$ cat config.mk
export PLATFORM = ihp-sg13g2
export DESIGN_NAME = mkio_rx_frontend
export DESIGN_NICKNAME = d
export VERILOG_FILES = /design/src/rtl/mkio_rx_frontend.sv
export SDC_FILE = /design/constraint.sdc
export NUM_CORES = 1
export LEC_CHECK = 0
export BUFFER_PORTS_ARGS = -buffer_cell sg13g2_buf_2
export CORE_ASPECT_RATIO = 0.6
export CORE_UTILIZATION = 27
export DETAILED_ROUTE_END_ITERATION = 6
export PLACE_DENSITY_LB_ADDON = 0.12
export SYNTH_ARGS = -nofsm -noshare
export SYNTH_HDL_FRONTEND = slang
export SYNTH_SLANG_ARGS = --single-unit
$ cat constraint.sdc
create_clock -name clk -period 1.2 [get_ports clk]
set_clock_uncertainty 0.1 [all_clocks]
set_input_delay 0.12 -clock clk [delete_from_list [all_inputs] [get_ports clk]]
set_output_delay 0.12 -clock clk [all_outputs]
set_load 0.05 [all_outputs]
$ cat src/rtl/mkio_rx_frontend.sv
// MKIO receive front end: synchronise and filter both line pairs, lock onto one channel.
// Channel B is compiled in only when MKIO_RX_CHAN_B_EN is defined; the default build is A-only.
module mkio_rx_frontend #(
   parameter int unsigned FILT_LEN     = 3,
   parameter int unsigned IDLE_TIMEOUT = 128
) (
   input  logic clk,
   input  logic reset_n,
   input  logic DI1A,
   input  logic DI0A,
   input  logic DI1B,
   input  logic DI0B,
   input  logic rx_enable,
   output logic DI1,
   output logic DI0,
   output logic chan_b,
   output logic chan_active,
   output logic line_error,
   output logic collision
);

`ifdef MKIO_RX_CHAN_B_EN
   localparam int unsigned NumLines = 4;
   logic [NumLines-1:0] raw;
   assign raw = {DI0B, DI1B, DI0A, DI1A};
`else
   localparam int unsigned NumLines = 2;
   logic [NumLines-1:0] raw;
   logic                unused_b;
   assign raw      = {DI0A, DI1A};
   assign unused_b = DI1B ^ DI0B;
`endif

   typedef enum logic [1:0] {StIdle, StLockA, StLockB} state_e;

   logic [NumLines-1:0] sync1_q, sync2_q, filt_q;
   logic [3:0]          flt_cnt_q [NumLines];
   logic                fa1, fa0, fb1, fb0, act_a, act_b;
   logic                sel1, sel0, both, own_act, other_act;
   logic [9:0]          idle_cnt_q;
   logic                err_seen_q, coll_done_q;
   state_e              state_q, state_d;

   // Filter counter tracks consecutive samples that disagree with the current filtered level.
   always_ff @(posedge clk or negedge reset_n) begin
      if (!reset_n) begin
         sync1_q <= '0;
         sync2_q <= '0;
         filt_q  <= '0;
         for (int i = 0; i < NumLines; i++) flt_cnt_q[i] <= '0;
      end else begin
         sync1_q <= raw;
         sync2_q <= sync1_q;
         for (int i = 0; i < NumLines; i++) begin
            if (sync2_q[i] == filt_q[i]) begin
               flt_cnt_q[i] <= '0;
            end else if (flt_cnt_q[i] == 4'(FILT_LEN - 1)) begin
               filt_q[i]    <= sync2_q[i];
               flt_cnt_q[i] <= '0;
            end else begin
               flt_cnt_q[i] <= flt_cnt_q[i] + 4'd1;
            end
         end
      end
   end

   assign fa1 = filt_q[0];
   assign fa0 = filt_q[1];
`ifdef MKIO_RX_CHAN_B_EN
   assign fb1 = filt_q[2];
   assign fb0 = filt_q[3];
`else
   assign fb1 = 1'b0;
   assign fb0 = 1'b0;
`endif
   assign act_a = fa1 | fa0;
   assign act_b = fb1 | fb0;

   always_comb begin
      state_d = state_q;
      case (state_q)
         StIdle: begin
            if (act_a) state_d = StLockA;
`ifdef MKIO_RX_CHAN_B_EN
            else if (act_b) state_d = StLockB;
`endif
         end
         StLockA: if (!act_a && idle_cnt_q == 10'(IDLE_TIMEOUT - 1)) state_d = StIdle;
         StLockB: if (!act_b && idle_cnt_q == 10'(IDLE_TIMEOUT - 1)) state_d = StIdle;
         default: state_d = StIdle;
      endcase
      if (!rx_enable) state_d = StIdle;
   end

   // Outputs are registered from the channel selected by the next state.
   always_comb begin
      sel1      = 1'b0;
      sel0      = 1'b0;
      own_act   = 1'b0;
      other_act = 1'b0;
      case (state_d)
         StLockA: begin
            sel1    = fa1;
            sel0    = fa0;
            own_act = act_a;
`ifdef MKIO_RX_CHAN_B_EN
            other_act = act_b;
`endif
         end
         StLockB: begin
            sel1    = fb1;
            sel0    = fb0;
            own_act = act_b;
`ifdef MKIO_RX_CHAN_B_EN
            other_act = act_a;
`endif
         end
         default: ;
      endcase
      both = sel1 & sel0;
   end

   always_ff @(posedge clk or negedge reset_n) begin
      if (!reset_n) begin
         state_q     <= StIdle;
         idle_cnt_q  <= '0;
         DI1         <= 1'b0;
         DI0         <= 1'b0;
         chan_b      <= 1'b0;
         line_error  <= 1'b0;
         collision   <= 1'b0;
         err_seen_q  <= 1'b0;
         coll_done_q <= 1'b0;
      end else begin
         state_q     <= state_d;
         idle_cnt_q  <= (state_d == StIdle || own_act) ? '0 : idle_cnt_q + 10'd1;
         DI1         <= sel1 & ~both;
         DI0         <= sel0 & ~both;
         line_error  <= both & ~err_seen_q;
         err_seen_q  <= both;
         collision   <= other_act & ~coll_done_q;
         coll_done_q <= (state_d != StIdle) & (coll_done_q | other_act);
         if (state_d == StLockA)      chan_b <= 1'b0;
         else if (state_d == StLockB) chan_b <= 1'b1;
      end
   end

   assign chan_active = (state_q != StIdle);

endmodule

==> summary.txt, run 1 <==
Global route
  • Vias in the first global route: between 900 and 1k
  • First-pass GRT wire length: 5630 um
  • Global-route usage over all layers: 3.11%
  • Total grt overflow: 0
  • Initial antenna violation count: 0
  • Largest net degree at the start of global routing: 9

Route
  • Final wirelength: 3360 um
  • Iter 0 DRT Violations: 50
  • Drt pass-1 iters: 2
  • Routed length on Metal4: 11 um
  • Detail Route Antenna Nets: 0
  • Residual DRC: 0
  • DR vias: approximately 870
  • Via-per-instance ratio: 5.74
  • Max Used Layer: Metal4
  • Routed Metal3 length: between 1500 and 2000 um
  • WL/cell: 22.3 um
  • Metal2 Wirelength: about 1600 um

Worst setup path
  • Critical path class: reg2reg
  • Worst r2r src: idle_cnt_q[1]$_DFF_PN0_
  • Worst EP arrival: 1.08 ns
  • Crit-path max FO: 6
  • CP Buf/Inv Count: 1
  • CP Cell Sequence: and4_1, buf_2, nand3_1, xor2_1, nor2_1
  • Crit path launch type: flip-flop
  • Critical path required time: 1.20 ns
  • Setup crit end kind: flip-flop
  • CP top delay family: simple AND/OR/NAND/NOR gates
  • Crit-path max cell delay: 0.25 ns
  • Crit path from: idle_cnt_q[1]$_DFF_PN0_
  • CP max stage cell: and4_1

STA
  • Worst hold slack: 0.0326 ns
  • Setup TNS: 0 ns
  • Fin crit share: approximately nine tenths
  • PnR worst setup slack: around 0.11 ns
  • Final Max Tran Viols: 0
  • RSZ-0062 raised after global routing: no
  • Final Hold Vio Count: 0
  • Final setup fails: 0
  • Slew margin rel.: 91.2%
  • Max-fanout violation count: 0
  • Fmax: 921 MHz
  • Period minus WS final: 1.09 ns
  • Worst slew pin tran: 0.221 ns

Clock network
  • TritonCTS clock tree: built
  • Cell at the root of the clock tree: buf_4
  • Post-cts sizing count: 0
  • CTS H-Tree Depth: 3
  • Worst-case clock buffer depth: 2
  • Reg clk slew, reported paths: about 0.04 ns
  • Skew-Pair Late Insertion Delay: 0.22 ns
  • CTS sink count: 31
  • CTS Buf Count: 9

Synthesis
  • Sequential fraction of the synthesis area: 62.6%
  • Synth Cell Area: 0.00243 sq mm
  • Synth area leader: dfrbpq_1
  • Main combinational cell family by area after synthesis: simple AND/OR/NAND/NOR gates
  • Yosys top cell area share: 62.6%
  • Area fraction in compound gates after synthesis: under 10%
  • Mux cell area share after synthesis: 1.50%
  • Yosys warning count: 1
  • Gate Count Post-Synth: roughly 120
  • Synth unique cells: 24
  • Synth top area cells: dfrbpq_1 63%, nor2_1 6.0%, xor2_1 4.8%
  • Post-synthesis simple-gate area fraction: 21.5%
  • Syn Area/Cell: 20.0 sq um
  • #FFs+latches synth: 31
  • Xor-xnor portion of the synthesized cell area: 8.38%
  • Post-synthesis net count: 128

Floorplan
  • Die area: 0.0171 sq mm
  • Die H: roughly 110 um
  • Core box area: 0.00876 sq mm
  • Die Span X: 157 um
  • Initial core utilization: between 20% and 30%
  • I/O Pins: 13
  • Num rows: 19
  • # Taps: 0

Job
  • Max-Cap Viols: 0

Placed design
  • Worst slack at placement: 0.0848 ns
  • Post-DP HPWL: approximately 2400 um
  • I/O Buffers: 9
  • GPL Wtd Cong: 0.446

Cells and area
  • Post-Route Utilization: 31.2%
  • Layout area overhead: 12.8%
  • Antenna Cells: 0
  • Share of layout cells above drive strength 1: 13.9%
  • Nets@finish: 159

Worst hold path
  • Type of the worst min-delay path: in2async

Power and ir drop
  • Peak VDD IR: 7.76 mV
  • Pwr per Cell Area: 940 mW/mm^2
  • Leakage: 0.387 uW

Outcome
  • Status: finished, final reports clean
-- cells in the final DEF, fill, tap and decap left out, drive strengths merged, types with 3 or more instances in the layout --
master and n:
nor2 20, xor2 8, inv 4, nand2 9, dfrbpq 31, buf 28
a21oi 4, and3 5, nand2b 3, xnor2 6, nor3 6, dlygate4sd3 3
nor2b 4, nand3 7
-- flip-flops by register name, summed over array words and instances (netlist names) --
register,flops
DI1,1
sync1_q,2
flt_cnt_q,8
line_error,1
chan_b,1
state_q,2
err_seen_q,1
sync2_q,2
idle_cnt_q,10
DI0,1
filt_q,2
-- through the flow --
step | total power (uW) | std cells | instance area [sq um]
6_report | 2570 | 151 | 2740
2_1_floorplan | 1960 | 121 | 2430
5_1_grt | 2710 | 151 | 2740
4_1_cts | 2600 | 149 | 2720
3_5_place_dp | 2070 | 136 | 2540
3_3_place_gp | 2060 | 136 | 2540
-- path summary, 6_finish.rpt --
kind / endpoint / slack (ns) / depth (start not counted)
setup / recovery: idle_cnt_q[6]$_DFF_PN0_ / 0.11 / 5
hold / removal: chan_b$_DFFE_PN0P_ / 0.03 / 1
setup reg to reg: idle_cnt_q[6]$_DFF_PN0_ / 0.11 / 5
hold reg to reg: sync2_q[1]$_DFF_PN0_ / 0.10 / 0
max in group asynchronous: sync1_q[0]$_DFF_PN0_ / 0.68 / 2
min in group clk: sync2_q[1]$_DFF_PN0_ / 0.10 / 0
-- what timing repair did --
action | CTS | global route
setup endpoints to repair | 0 | 3
hold endpoints to repair | 3 | 0
hold buffers | 3 | 0
setup buffers | 0 | 2
-- synth_stat cells, drive strengths merged --
cell type	n
buf	2
or2	1
a21o	2
nor2	20
and3	5
xor2	8
nor2b	4
nand3	7
mux2	2
a21oi	4
and4	2
o21ai	2
nor3	6
dfrbpq	31
a22oi	1
inv	3
and2	1
or3	1
tielo	1
xnor2	6
nand2b	3
nand2	9
-- layer usage --
layer	global-route usage, %	up-vias
Metal5	0	-
Metal2	6.66	379
Metal4	0	0
Metal3	5.82	2
Metal1	-	486
-- area by class of cell --
cell class	count	area, sq um
clock buffers	9	131
clock inverters	1	5.44
repair buffers	22	205
multi-input cells	84	853
tie cells	1	7.26
flip-flops and latches	31	1520
inverters	3	16.3
fillers	575	6020
-- cell families (layout without fill, tap and decap cells) --
kind of cell / count (synthesis) / count (layout)
mux: 2 / 2
flops: 31 / 31
compound gates: 9 / 9
simple gates: 59 / 59
other cells: 1 / 1
xor+xnor: 14 / 14
buf+inv: 5 / 35
-- power breakdown --
group | internal [uW] | switching (uW) | total, uW
registers | 1610 | 93.6 | 1710
logic | 151 | 195 | 346
clock network | 276 | 243 | 519
total | 2040 | 532 | 2570
No activity file was read; power rests on OpenSTA's default activity.
==> inputs of run 2 (changes only) <==
==> constraint.sdc (replaced) <==
create_clock -name clk -period 1.3 [get_ports clk]
set_clock_uncertainty 0.1 [all_clocks]
set_input_delay 0.13 -clock clk [delete_from_list [all_inputs] [get_ports clk]]
set_output_delay 0.13 -clock clk [all_outputs]
set_load 0.05 [all_outputs]
==> run 2 against run 1 <==
Effect of this change:
- worst hold slack gained 0.029 ns
- flip-flop and latch count is the same
- core utilization shrank 0.35 points
- die area is the same
- first-iteration DRC count shrank 34%
- critical path depth is the same
- cell count shrank 2.6%
- sequential share of layout area grew 0.63 points
- power shrank 8.2%
- setup slack gained 0.11 ns
- fmax grew 1.2%
- critical endpoint unchanged
- largest power group unchanged
==> summary.txt, run 2 (synthesis gave the netlist of run 1 again) <==
Power and ir drop
  • Pwr per Cell Area: 873 mW/mm^2 (-7.2%)
  • Leakage: 0.387 uW (about the same)
  • Peak VDD IR: 6.12 mV (-21%)

Worst hold path
  • Type of the worst min-delay path: in2async

Job
  • Max-Cap Viols: 0 (unchanged)

Floorplan
  • Die area: 0.0171 sq mm (unchanged)
  • Die Span X: 157 um (unchanged)
  • Num rows: 19 (unchanged)
  • # Taps: 0 (unchanged)
  • Initial core utilization: 27.7% (unchanged)
  • Die H: 108 um (unchanged)
  • I/O Pins: 13 (unchanged)
  • Core box area: 0.00876 sq mm (unchanged)

STA
  • RSZ-0062 raised after global routing: no
  • Final Hold Vio Count: 0 (unchanged)
  • Setup TNS: 0 ns (unchanged)
  • Final setup fails: 0 (unchanged)
  • Final Max Tran Viols: 0 (unchanged)
  • Fmax: 932 MHz (+1.2%)
  • Worst hold slack: 0.0617 ns (+0.0291 ns)
  • Slew margin rel.: 91.5% (+0.32 points)
  • Fin crit share: 82.6% (-8.0 points)
  • Period minus WS final: 1.07 ns (-0.0131 ns)
  • Max-fanout violation count: 0 (unchanged)
  • Worst slew pin tran: 0.213 ns (-0.00799 ns)

Cells and area
  • Register with the most flip-flops: idle_cnt_q
  • Most frequent cells in the layout: 31 x dfrbpq_1, 20 x nor2_1, 9 x buf_4, 9 x buf_2, 8 x xor2_1
  • Largest regs: idle_cnt_q (10), flt_cnt_q (8)
  • Antenna Cells: 0 (unchanged)
  • Max reg flops: 10 (unchanged)
  • Share of layout cells above drive strength 1: 13.6% (-0.30 points)
  • Nets@finish: 155 (-2.5%)
  • Most common cell after layout, fill and taps aside: dfrbpq_1
  • Layout area overhead: 11.5%

Worst setup path
  • Worst EP arrival: 1.07 ns (about the same)
  • Crit path launch type: flip-flop
  • Critical path required time: 1.30 ns (+0.10 ns)
  • Critical path class: reg2reg
  • Crit-path max FO: 5 (-1)
  • Setup crit end kind: flip-flop

Global route
  • Global-route usage over all layers: 2.79% (-0.32 points)
  • Vias in the first global route: 916 (-2.9%)
  • Largest net degree at the start of global routing: 9 (unchanged)
  • Total grt overflow: 0 (unchanged)
  • First-pass GRT wire length: 5160 um (-8.3%)
  • Initial antenna violation count: 0 (unchanged)

Clock network
  • CTS H-Tree Depth: 3 (unchanged)
  • TritonCTS clock tree: built
  • CTS Buf Count: 9 (unchanged)
  • Reg clk slew, reported paths: 0.04 ns (about the same)
  • Skew-Pair Late Insertion Delay: 0.22 ns (about the same)
  • Cell at the root of the clock tree: buf_4
  • CTS sink count: 31 (unchanged)
  • Worst-case clock buffer depth: 2 (unchanged)
  • Postcts setup bufs: 0 (unchanged)

Placed design
  • Post-DP HPWL: 2380 um (-1.5%)
  • I/O Buffers: 9 (unchanged)
  • GPL Wtd Cong: 0.446 (about the same)

Route
  • Final wirelength: 3170 um (-5.8%)
  • Via-per-instance ratio: 5.80 (+1.1%)
  • DR vias: 853 (-1.6%)
  • Residual DRC: 0 (unchanged)
  • Iter 0 DRT Violations: 33 (-34%)
  • WL/cell: 21.6 um (-3.3%)
  • Detail Route Antenna Nets: 0 (unchanged)
  • Drt pass-1 iters: 3 (+1)

Outcome
  • Status: finished, final reports clean
-- run 2: cell types whose count changed in the layout (fill, tap and decap cells not counted), sizes merged --
| cell | before | now |
|---|---|---|
| buf | 28 | 24 |
-- run 2: critical path, cell delays in order (launching register included) --
cell	delay, ns
dfrbpq_1	0.22
and4_1	0.24
buf_1	0.13
nand3_1	0.10
xor2_1	0.11
nor2_1	0.05
-- run 2: final cells by class --
cell class | instances | area (sq um)
clock buffers | 9 | 131
clock inverters | 1 | 5.44
fillers | 583 | 6050
inverters | 3 | 16.3
multi-input cells | 84 | 853
flip-flops and latches | 31 | 1520
tie cells | 1 | 7.26
repair buffers | 18 | 174
-- run 2: final timing paths --
kind / startpoint / end / slack [ns] / cells after the start
max: idle_cnt_q[0]$_DFF_PN0_ / idle_cnt_q[6]$_DFF_PN0_ / 0.23 / 5
min: reset_n / DI1$_DFF_PN0_ / 0.06 / 1
max reg2reg: idle_cnt_q[0]$_DFF_PN0_ / idle_cnt_q[6]$_DFF_PN0_ / 0.23 / 5
min reg2reg: sync1_q[0]$_DFF_PN0_ / sync2_q[0]$_DFF_PN0_ / 0.10 / 0
max in group asynchronous: reset_n / err_seen_q$_DFF_PN0_ / 0.76 / 2
min in group clk: sync1_q[0]$_DFF_PN0_ / sync2_q[0]$_DFF_PN0_ / 0.10 / 0
-- run 2: metal layers --
layer	track usage [%]	wire length, um
Metal3	5.47	1630
Metal5	0	0
Metal2	5.67	1540
Metal4	0	0
-- run 2: repair_timing --
item	in CTS	in global routing
resized for setup	0	0
hold buffers	3	0
hold endpoints to repair	3	0
-- run 2: power by group --
| part | switching [uW] | internal, uW |
|---|---|---|
| logic | 176 | 138 |
| clock network | 215 | 255 |
| registers | 87.3 | 1490 |
-- run 2: stage by stage --
stage,setup WS (ns),utilization [%],total power (uW),cells,instance area [sq um]
6_report,0.227,30.9,2360,147,2710
5_1_grt,0.123,30.9,2470,147,2710
4_1_cts,0.212,30.9,2390,147,2710
3_5_place_dp,0.225,28.8,1910,134,2520
3_3_place_gp,0.220,28.8,1900,134,2520
2_1_floorplan,0.348,-,1810,121,2430
==> inputs of run 3 (changes only) <==
--- a/config.mk
+++ b/config.mk
@@ -5,6 +5,7 @@
 export SDC_FILE = /design/constraint.sdc
 export NUM_CORES = 1
 export LEC_CHECK = 0
+export ABC_AREA = 1
 export BUFFER_PORTS_ARGS = -buffer_cell sg13g2_buf_2
 export CORE_ASPECT_RATIO = 0.6
 export CORE_UTILIZATION = 27
==> constraint.sdc (replaced) <==
create_clock -name clk -period 1 [get_ports clk]
set_clock_uncertainty 0.1 [all_clocks]
set_input_delay 0.1 -clock clk [delete_from_list [all_inputs] [get_ports clk]]
set_output_delay 0.1 -clock clk [all_outputs]
set_load 0.05 [all_outputs]
==> run 3 against run 2 <==
Effect of this change:
- fmax shrank 0.99%
- count of clock-buffer cells in the layout rose by 6
- largest power group unchanged
- sequential share of layout area decreased by 4.6 points
- first-iteration DRC count shrank 21%
- highest routed layer is now Metal4
- worst hold slack improved by 0.0049 ns
- routed wire length is 9.3% higher
- critical path type unchanged
- the run now ends with setup timing unresolved
- combinational power grew 51%
==> summary.txt, run 3 <==
Route
  • Drt pass-1 iters: 4 (+1)
  • DR vias: 932 (+9.3%)
  • WL/cell: 18.3 um (-15%)
  • Residual DRC: 0 (unchanged)
  • Via-per-instance ratio: 4.93 (-15%)
  • Final wirelength: 3460 um (+9.3%)
  • Iter 0 DRT Violations: 26 (-21%)
  • Detail Route Antenna Nets: 0 (unchanged)

Synthesis
  • Mux cell area share after synthesis: 0.769% (-0.73 points)
  • Area fraction in compound gates after synthesis: 3.46% (-0.28 points)
  • Main combinational cell family by area after synthesis: simple AND/OR/NAND/NOR gates
  • Synth top area cells: dfrbpq_1 64%, nor2_1 8.3%, inv_1 5.3%
  • Synth area leader: dfrbpq_1
  • #FFs+latches synth: 31 (unchanged)
  • Gate Count Post-Synth: 132 (+9.1%)
  • Post-synth top flop: dfrbpq_1
  • Synth Cell Area: 0.00236 sq mm (-2.8%)
  • Synth unique cells: 17 (-29%)
  • Xor-xnor portion of the synthesized cell area: 5.54% (-2.8 points)
  • Sequential fraction of the synthesis area: 64.4% (+1.8 points)
  • Yosys top cell area share: 64.4% (+1.8 points)
  • Post-synthesis simple-gate area fraction: 19.9% (-1.6 points)
  • Most frequent cell after synthesis: dfrbpq_1
  • Synth top cells by count: 31 x dfrbpq_1, 27 x nor2_1, 23 x inv_1
  • Yosys warning count: 1 (unchanged)
  • Syn Area/Cell: 17.9 sq um (-11%)
  • Post-synthesis net count: 139 (+8.6%)

Floorplan
  • Die Span X: 156 um (-1.1%)
  • Die area: 0.0167 sq mm (-2.0%)
  • # Taps: 0 (unchanged)
  • Core box area: 0.00816 sq mm (-6.8%)
  • Initial core utilization: 28.9% (+1.2 points)
  • I/O Pins: 13 (unchanged)
  • Num rows: 18 (-1)
  • Die H: 107 um (-0.94%)

Cells and area
  • Storage cell area: 0.00152 sq mm (+0.36%)
  • Share of layout cells above drive strength 1: 21.7% (+8.1 points)
  • Layout area overhead: 25.3%
  • Most common cell after layout, fill and taps aside: buf_1
  • Final non-filler cell total: 189 (+29%)
  • Nets@finish: 191 (+23%)
  • Antenna Cells: 0 (unchanged)
  • Largest regs: idle_cnt_q (10), flt_cnt_q (8)
  • Fill cell count: 530 (-9.1%)
  • Post-Route Utilization: 36.2% (+5.3 points)
  • Max reg flops: 10 (unchanged)
  • Area of the multi-input gates: 735 sq um (-14%)
  • Final Cell Area: 0.00296 sq mm (+9.3%)
  • Most frequent cells in the layout: 31 x buf_1, 28 x dfrbpq_1, 22 x inv_1, 19 x nor2_1, 12 x buf_2
  • Register with the most flip-flops: idle_cnt_q

Placed design
  • I/O Buffers: 9 (unchanged)
  • Area post-placement: 0.00264 sq mm (+4.8%)
  • Placed Instances: 164 (+22%)
  • Worst slack at placement: -0.109 ns (-0.334 ns)
  • Post-DP HPWL: 2400 um (+1.0%)
  • GPL Wtd Cong: 0.452 (+1.4%)

Outcome
  • Status: complete, but fails checks
  • Violated checks: setup timing

Worst setup path
  • CP Buf/Inv Count: 2 (+1)
  • Crit-path max cell delay: 0.19 ns (-0.05 ns)
  • Worst EP arrival: 1.09 ns (+0.02 ns)
  • Depth of the most critical reg-to-reg path: 9 (+4)
  • CP Depth: 9 (+4)
  • Crit path launch type: flip-flop
  • Crit-path max FO: 4 (-1)
  • Crit path from: idle_cnt_q[0]$_DFF_PN0_
  • CP top delay family: simple AND/OR/NAND/NOR gates
  • Critical path class: reg2reg
  • CP Cell Sequence: nand2_2, nor3_2, nand3_1, buf_4, nor3_2, a21oi_2, nand2_2, buf_2, nor2_2
  • Critical Path End: idle_cnt_q[2]$_DFF_PN0_
  • Setup crit end kind: flip-flop
  • Critical path required time: 1.01 ns (-0.29 ns)
  • Worst r2r src: idle_cnt_q[0]$_DFF_PN0_
  • RR Endpoint: idle_cnt_q[2]$_DFF_PN0_
  • CP max stage cell: dfrbpq_2
  • Reg-to-reg slack, setup: -0.08 ns (-0.31 ns)

STA
  • Worst slew pin tran: 0.251 ns (+0.0378 ns)
  • Final Hold Vio Count: 0 (unchanged)
  • Period minus WS final: 1.08 ns (+0.0107 ns)
  • Fmax: 923 MHz (-0.99%)
  • Final Max Tran Viols: 0 (unchanged)
  • Final setup fails: 12 (+12)
  • Fin crit share: 108% (+26 points)
  • Max-fanout violation count: 0 (unchanged)
  • PnR worst setup slack: -0.0840 ns (-0.311 ns)
  • Slew margin rel.: 90.0% (-1.5 points)
  • RSZ-0062 raised after global routing: yes

Global route
  • Vias in the first global route: 951 (+3.8%)
  • Total grt overflow: 0 (unchanged)
  • Initial antenna violation count: 0 (unchanged)
  • First-pass GRT wire length: 5810 um (+13%)
  • Global-route usage over all layers: 3.42% (+0.63 points)
  • Largest net degree at the start of global routing: 9 (unchanged)

Power and ir drop
  • Leakage: 0.337 uW (-13%)
  • Pwr Total: 3190 uW (+35%)
  • Pwr per Cell Area: 1080 mW/mm^2 (+24%)
  • Peak VDD IR: 6.98 mV (+14%)

Clock network
  • Reg clk slew, reported paths: 0.04 ns (about the same)
  • CTS sink count: 31 (unchanged)
  • TritonCTS clock tree: built
  • CTS H-Tree Depth: 3 (unchanged)
  • Worst-case clock buffer depth: 2 (unchanged)
  • Skew-Pair Late Insertion Delay: 0.22 ns (about the same)
  • CTS Buf Count: 9 (unchanged)
  • Cell at the root of the clock tree: buf_4

Worst hold path
  • Type of the worst min-delay path: in2reg

Job
  • Max-Cap Viols: 0 (unchanged)
==> run 3: cell count changes in the layout (fill, tap and decap cells not counted), moves of 4 or more <==
cell / previous run / this run
nand3_1: 7 / 3
xor2_1: 8 / 3
nand2_1: 7 / 11
buf_1: 6 / 31
nor2b_1: 4 / 0
inv_1: 4 / 22
and3_1: 5 / 0
nor2_2: 0 / 8
==> run 3: worst min path at each step <==
stage	depth (start not counted)	slack, ns	to	startpoint
2_1_floorplan	0	0.03	sync1_q[0]$_DFF_PN0_	DI1A
3_3_place_gp	0	0.08	sync2_q[0]$_DFF_PN0_	sync1_q[0]$_DFF_PN0_
3_5_place_dp	0	0.08	sync2_q[0]$_DFF_PN0_	sync1_q[0]$_DFF_PN0_
4_1_cts	1	0.002	idle_cnt_q[8]$_DFF_PN0_	reset_n
5_1_grt	5	0.09	state_q[1]$_DFF_PN0_	rx_enable
6_report	5	0.07	state_q[1]$_DFF_PN0_	rx_enable
==> run 3: worst min-delay path, cell delays in order <==
cell and delay, ns:
buf_2 0.06, inv_1 0.04, nor3_1 0.04, inv_1 0.05, nor2_1 0.05
==> run 3: report_power, final <==
| part | internal [uW] | total, uW | switching (uW) |
|---|---|---|---|
| logic | 178 | 474 | 296 |
| clock network | 398 | 697 | 298 |
| registers | 1940 | 2020 | 73.5 |
| total | 2520 | 3190 | 668 |
==> run 3: cell families after synthesis <==
group / Yosys count
compound gates: 9
mux: 1
other cells: 1
simple gates: 57
xor+xnor: 9
flops: 31
buf+inv: 24
==> run 3: cell type report <==
type / count / share of cell area (%)
Sequential cell: 31 / 51.6
Multi-Input combinational cell: 76 / 24.9
Timing Repair Buffer: 42 / 12.8
Clock buffer: 15 / 5.89
Inverter: 23 / 4.48
Tie cell: 1 / 0.246
Clock inverter: 1 / 0.184
==> run 3: what timing repair did <==
action | in CTS | in global routing
pin swaps | 0 | 1
hold buffers | 2 | 1
hold endpoints to repair | 2 | 1
setup buffers | 5 | 1
gates resized for setup | 1 | 13
setup endpoints to repair | 12 | 13
==> run 3: layer usage <==
metal | wire length [um] | share of wire (%) | GRT usage (%) | up-vias
Metal5 | 0 | 0 | 0 | -
Metal4 | 20 | 0.58 | 0 | 0
Metal3 | 1530 | 44 | 5.61 | 6
Metal2 | 1910 | 55 | 8.44 | 382
Metal1 | - | - | - | 544
==> run 3: stage by stage <==
step | setup TNS, ns | hold WS [ns]
final | -0.884 | 0.0665
after global routing | -2.32 | 0.0882
after CTS | -1.04 | 0.00243
after detailed placement | -1.09 | 0.0842
after global placement | -0.638 | 0.0850
after floorplan | -0.800 | 0.0322
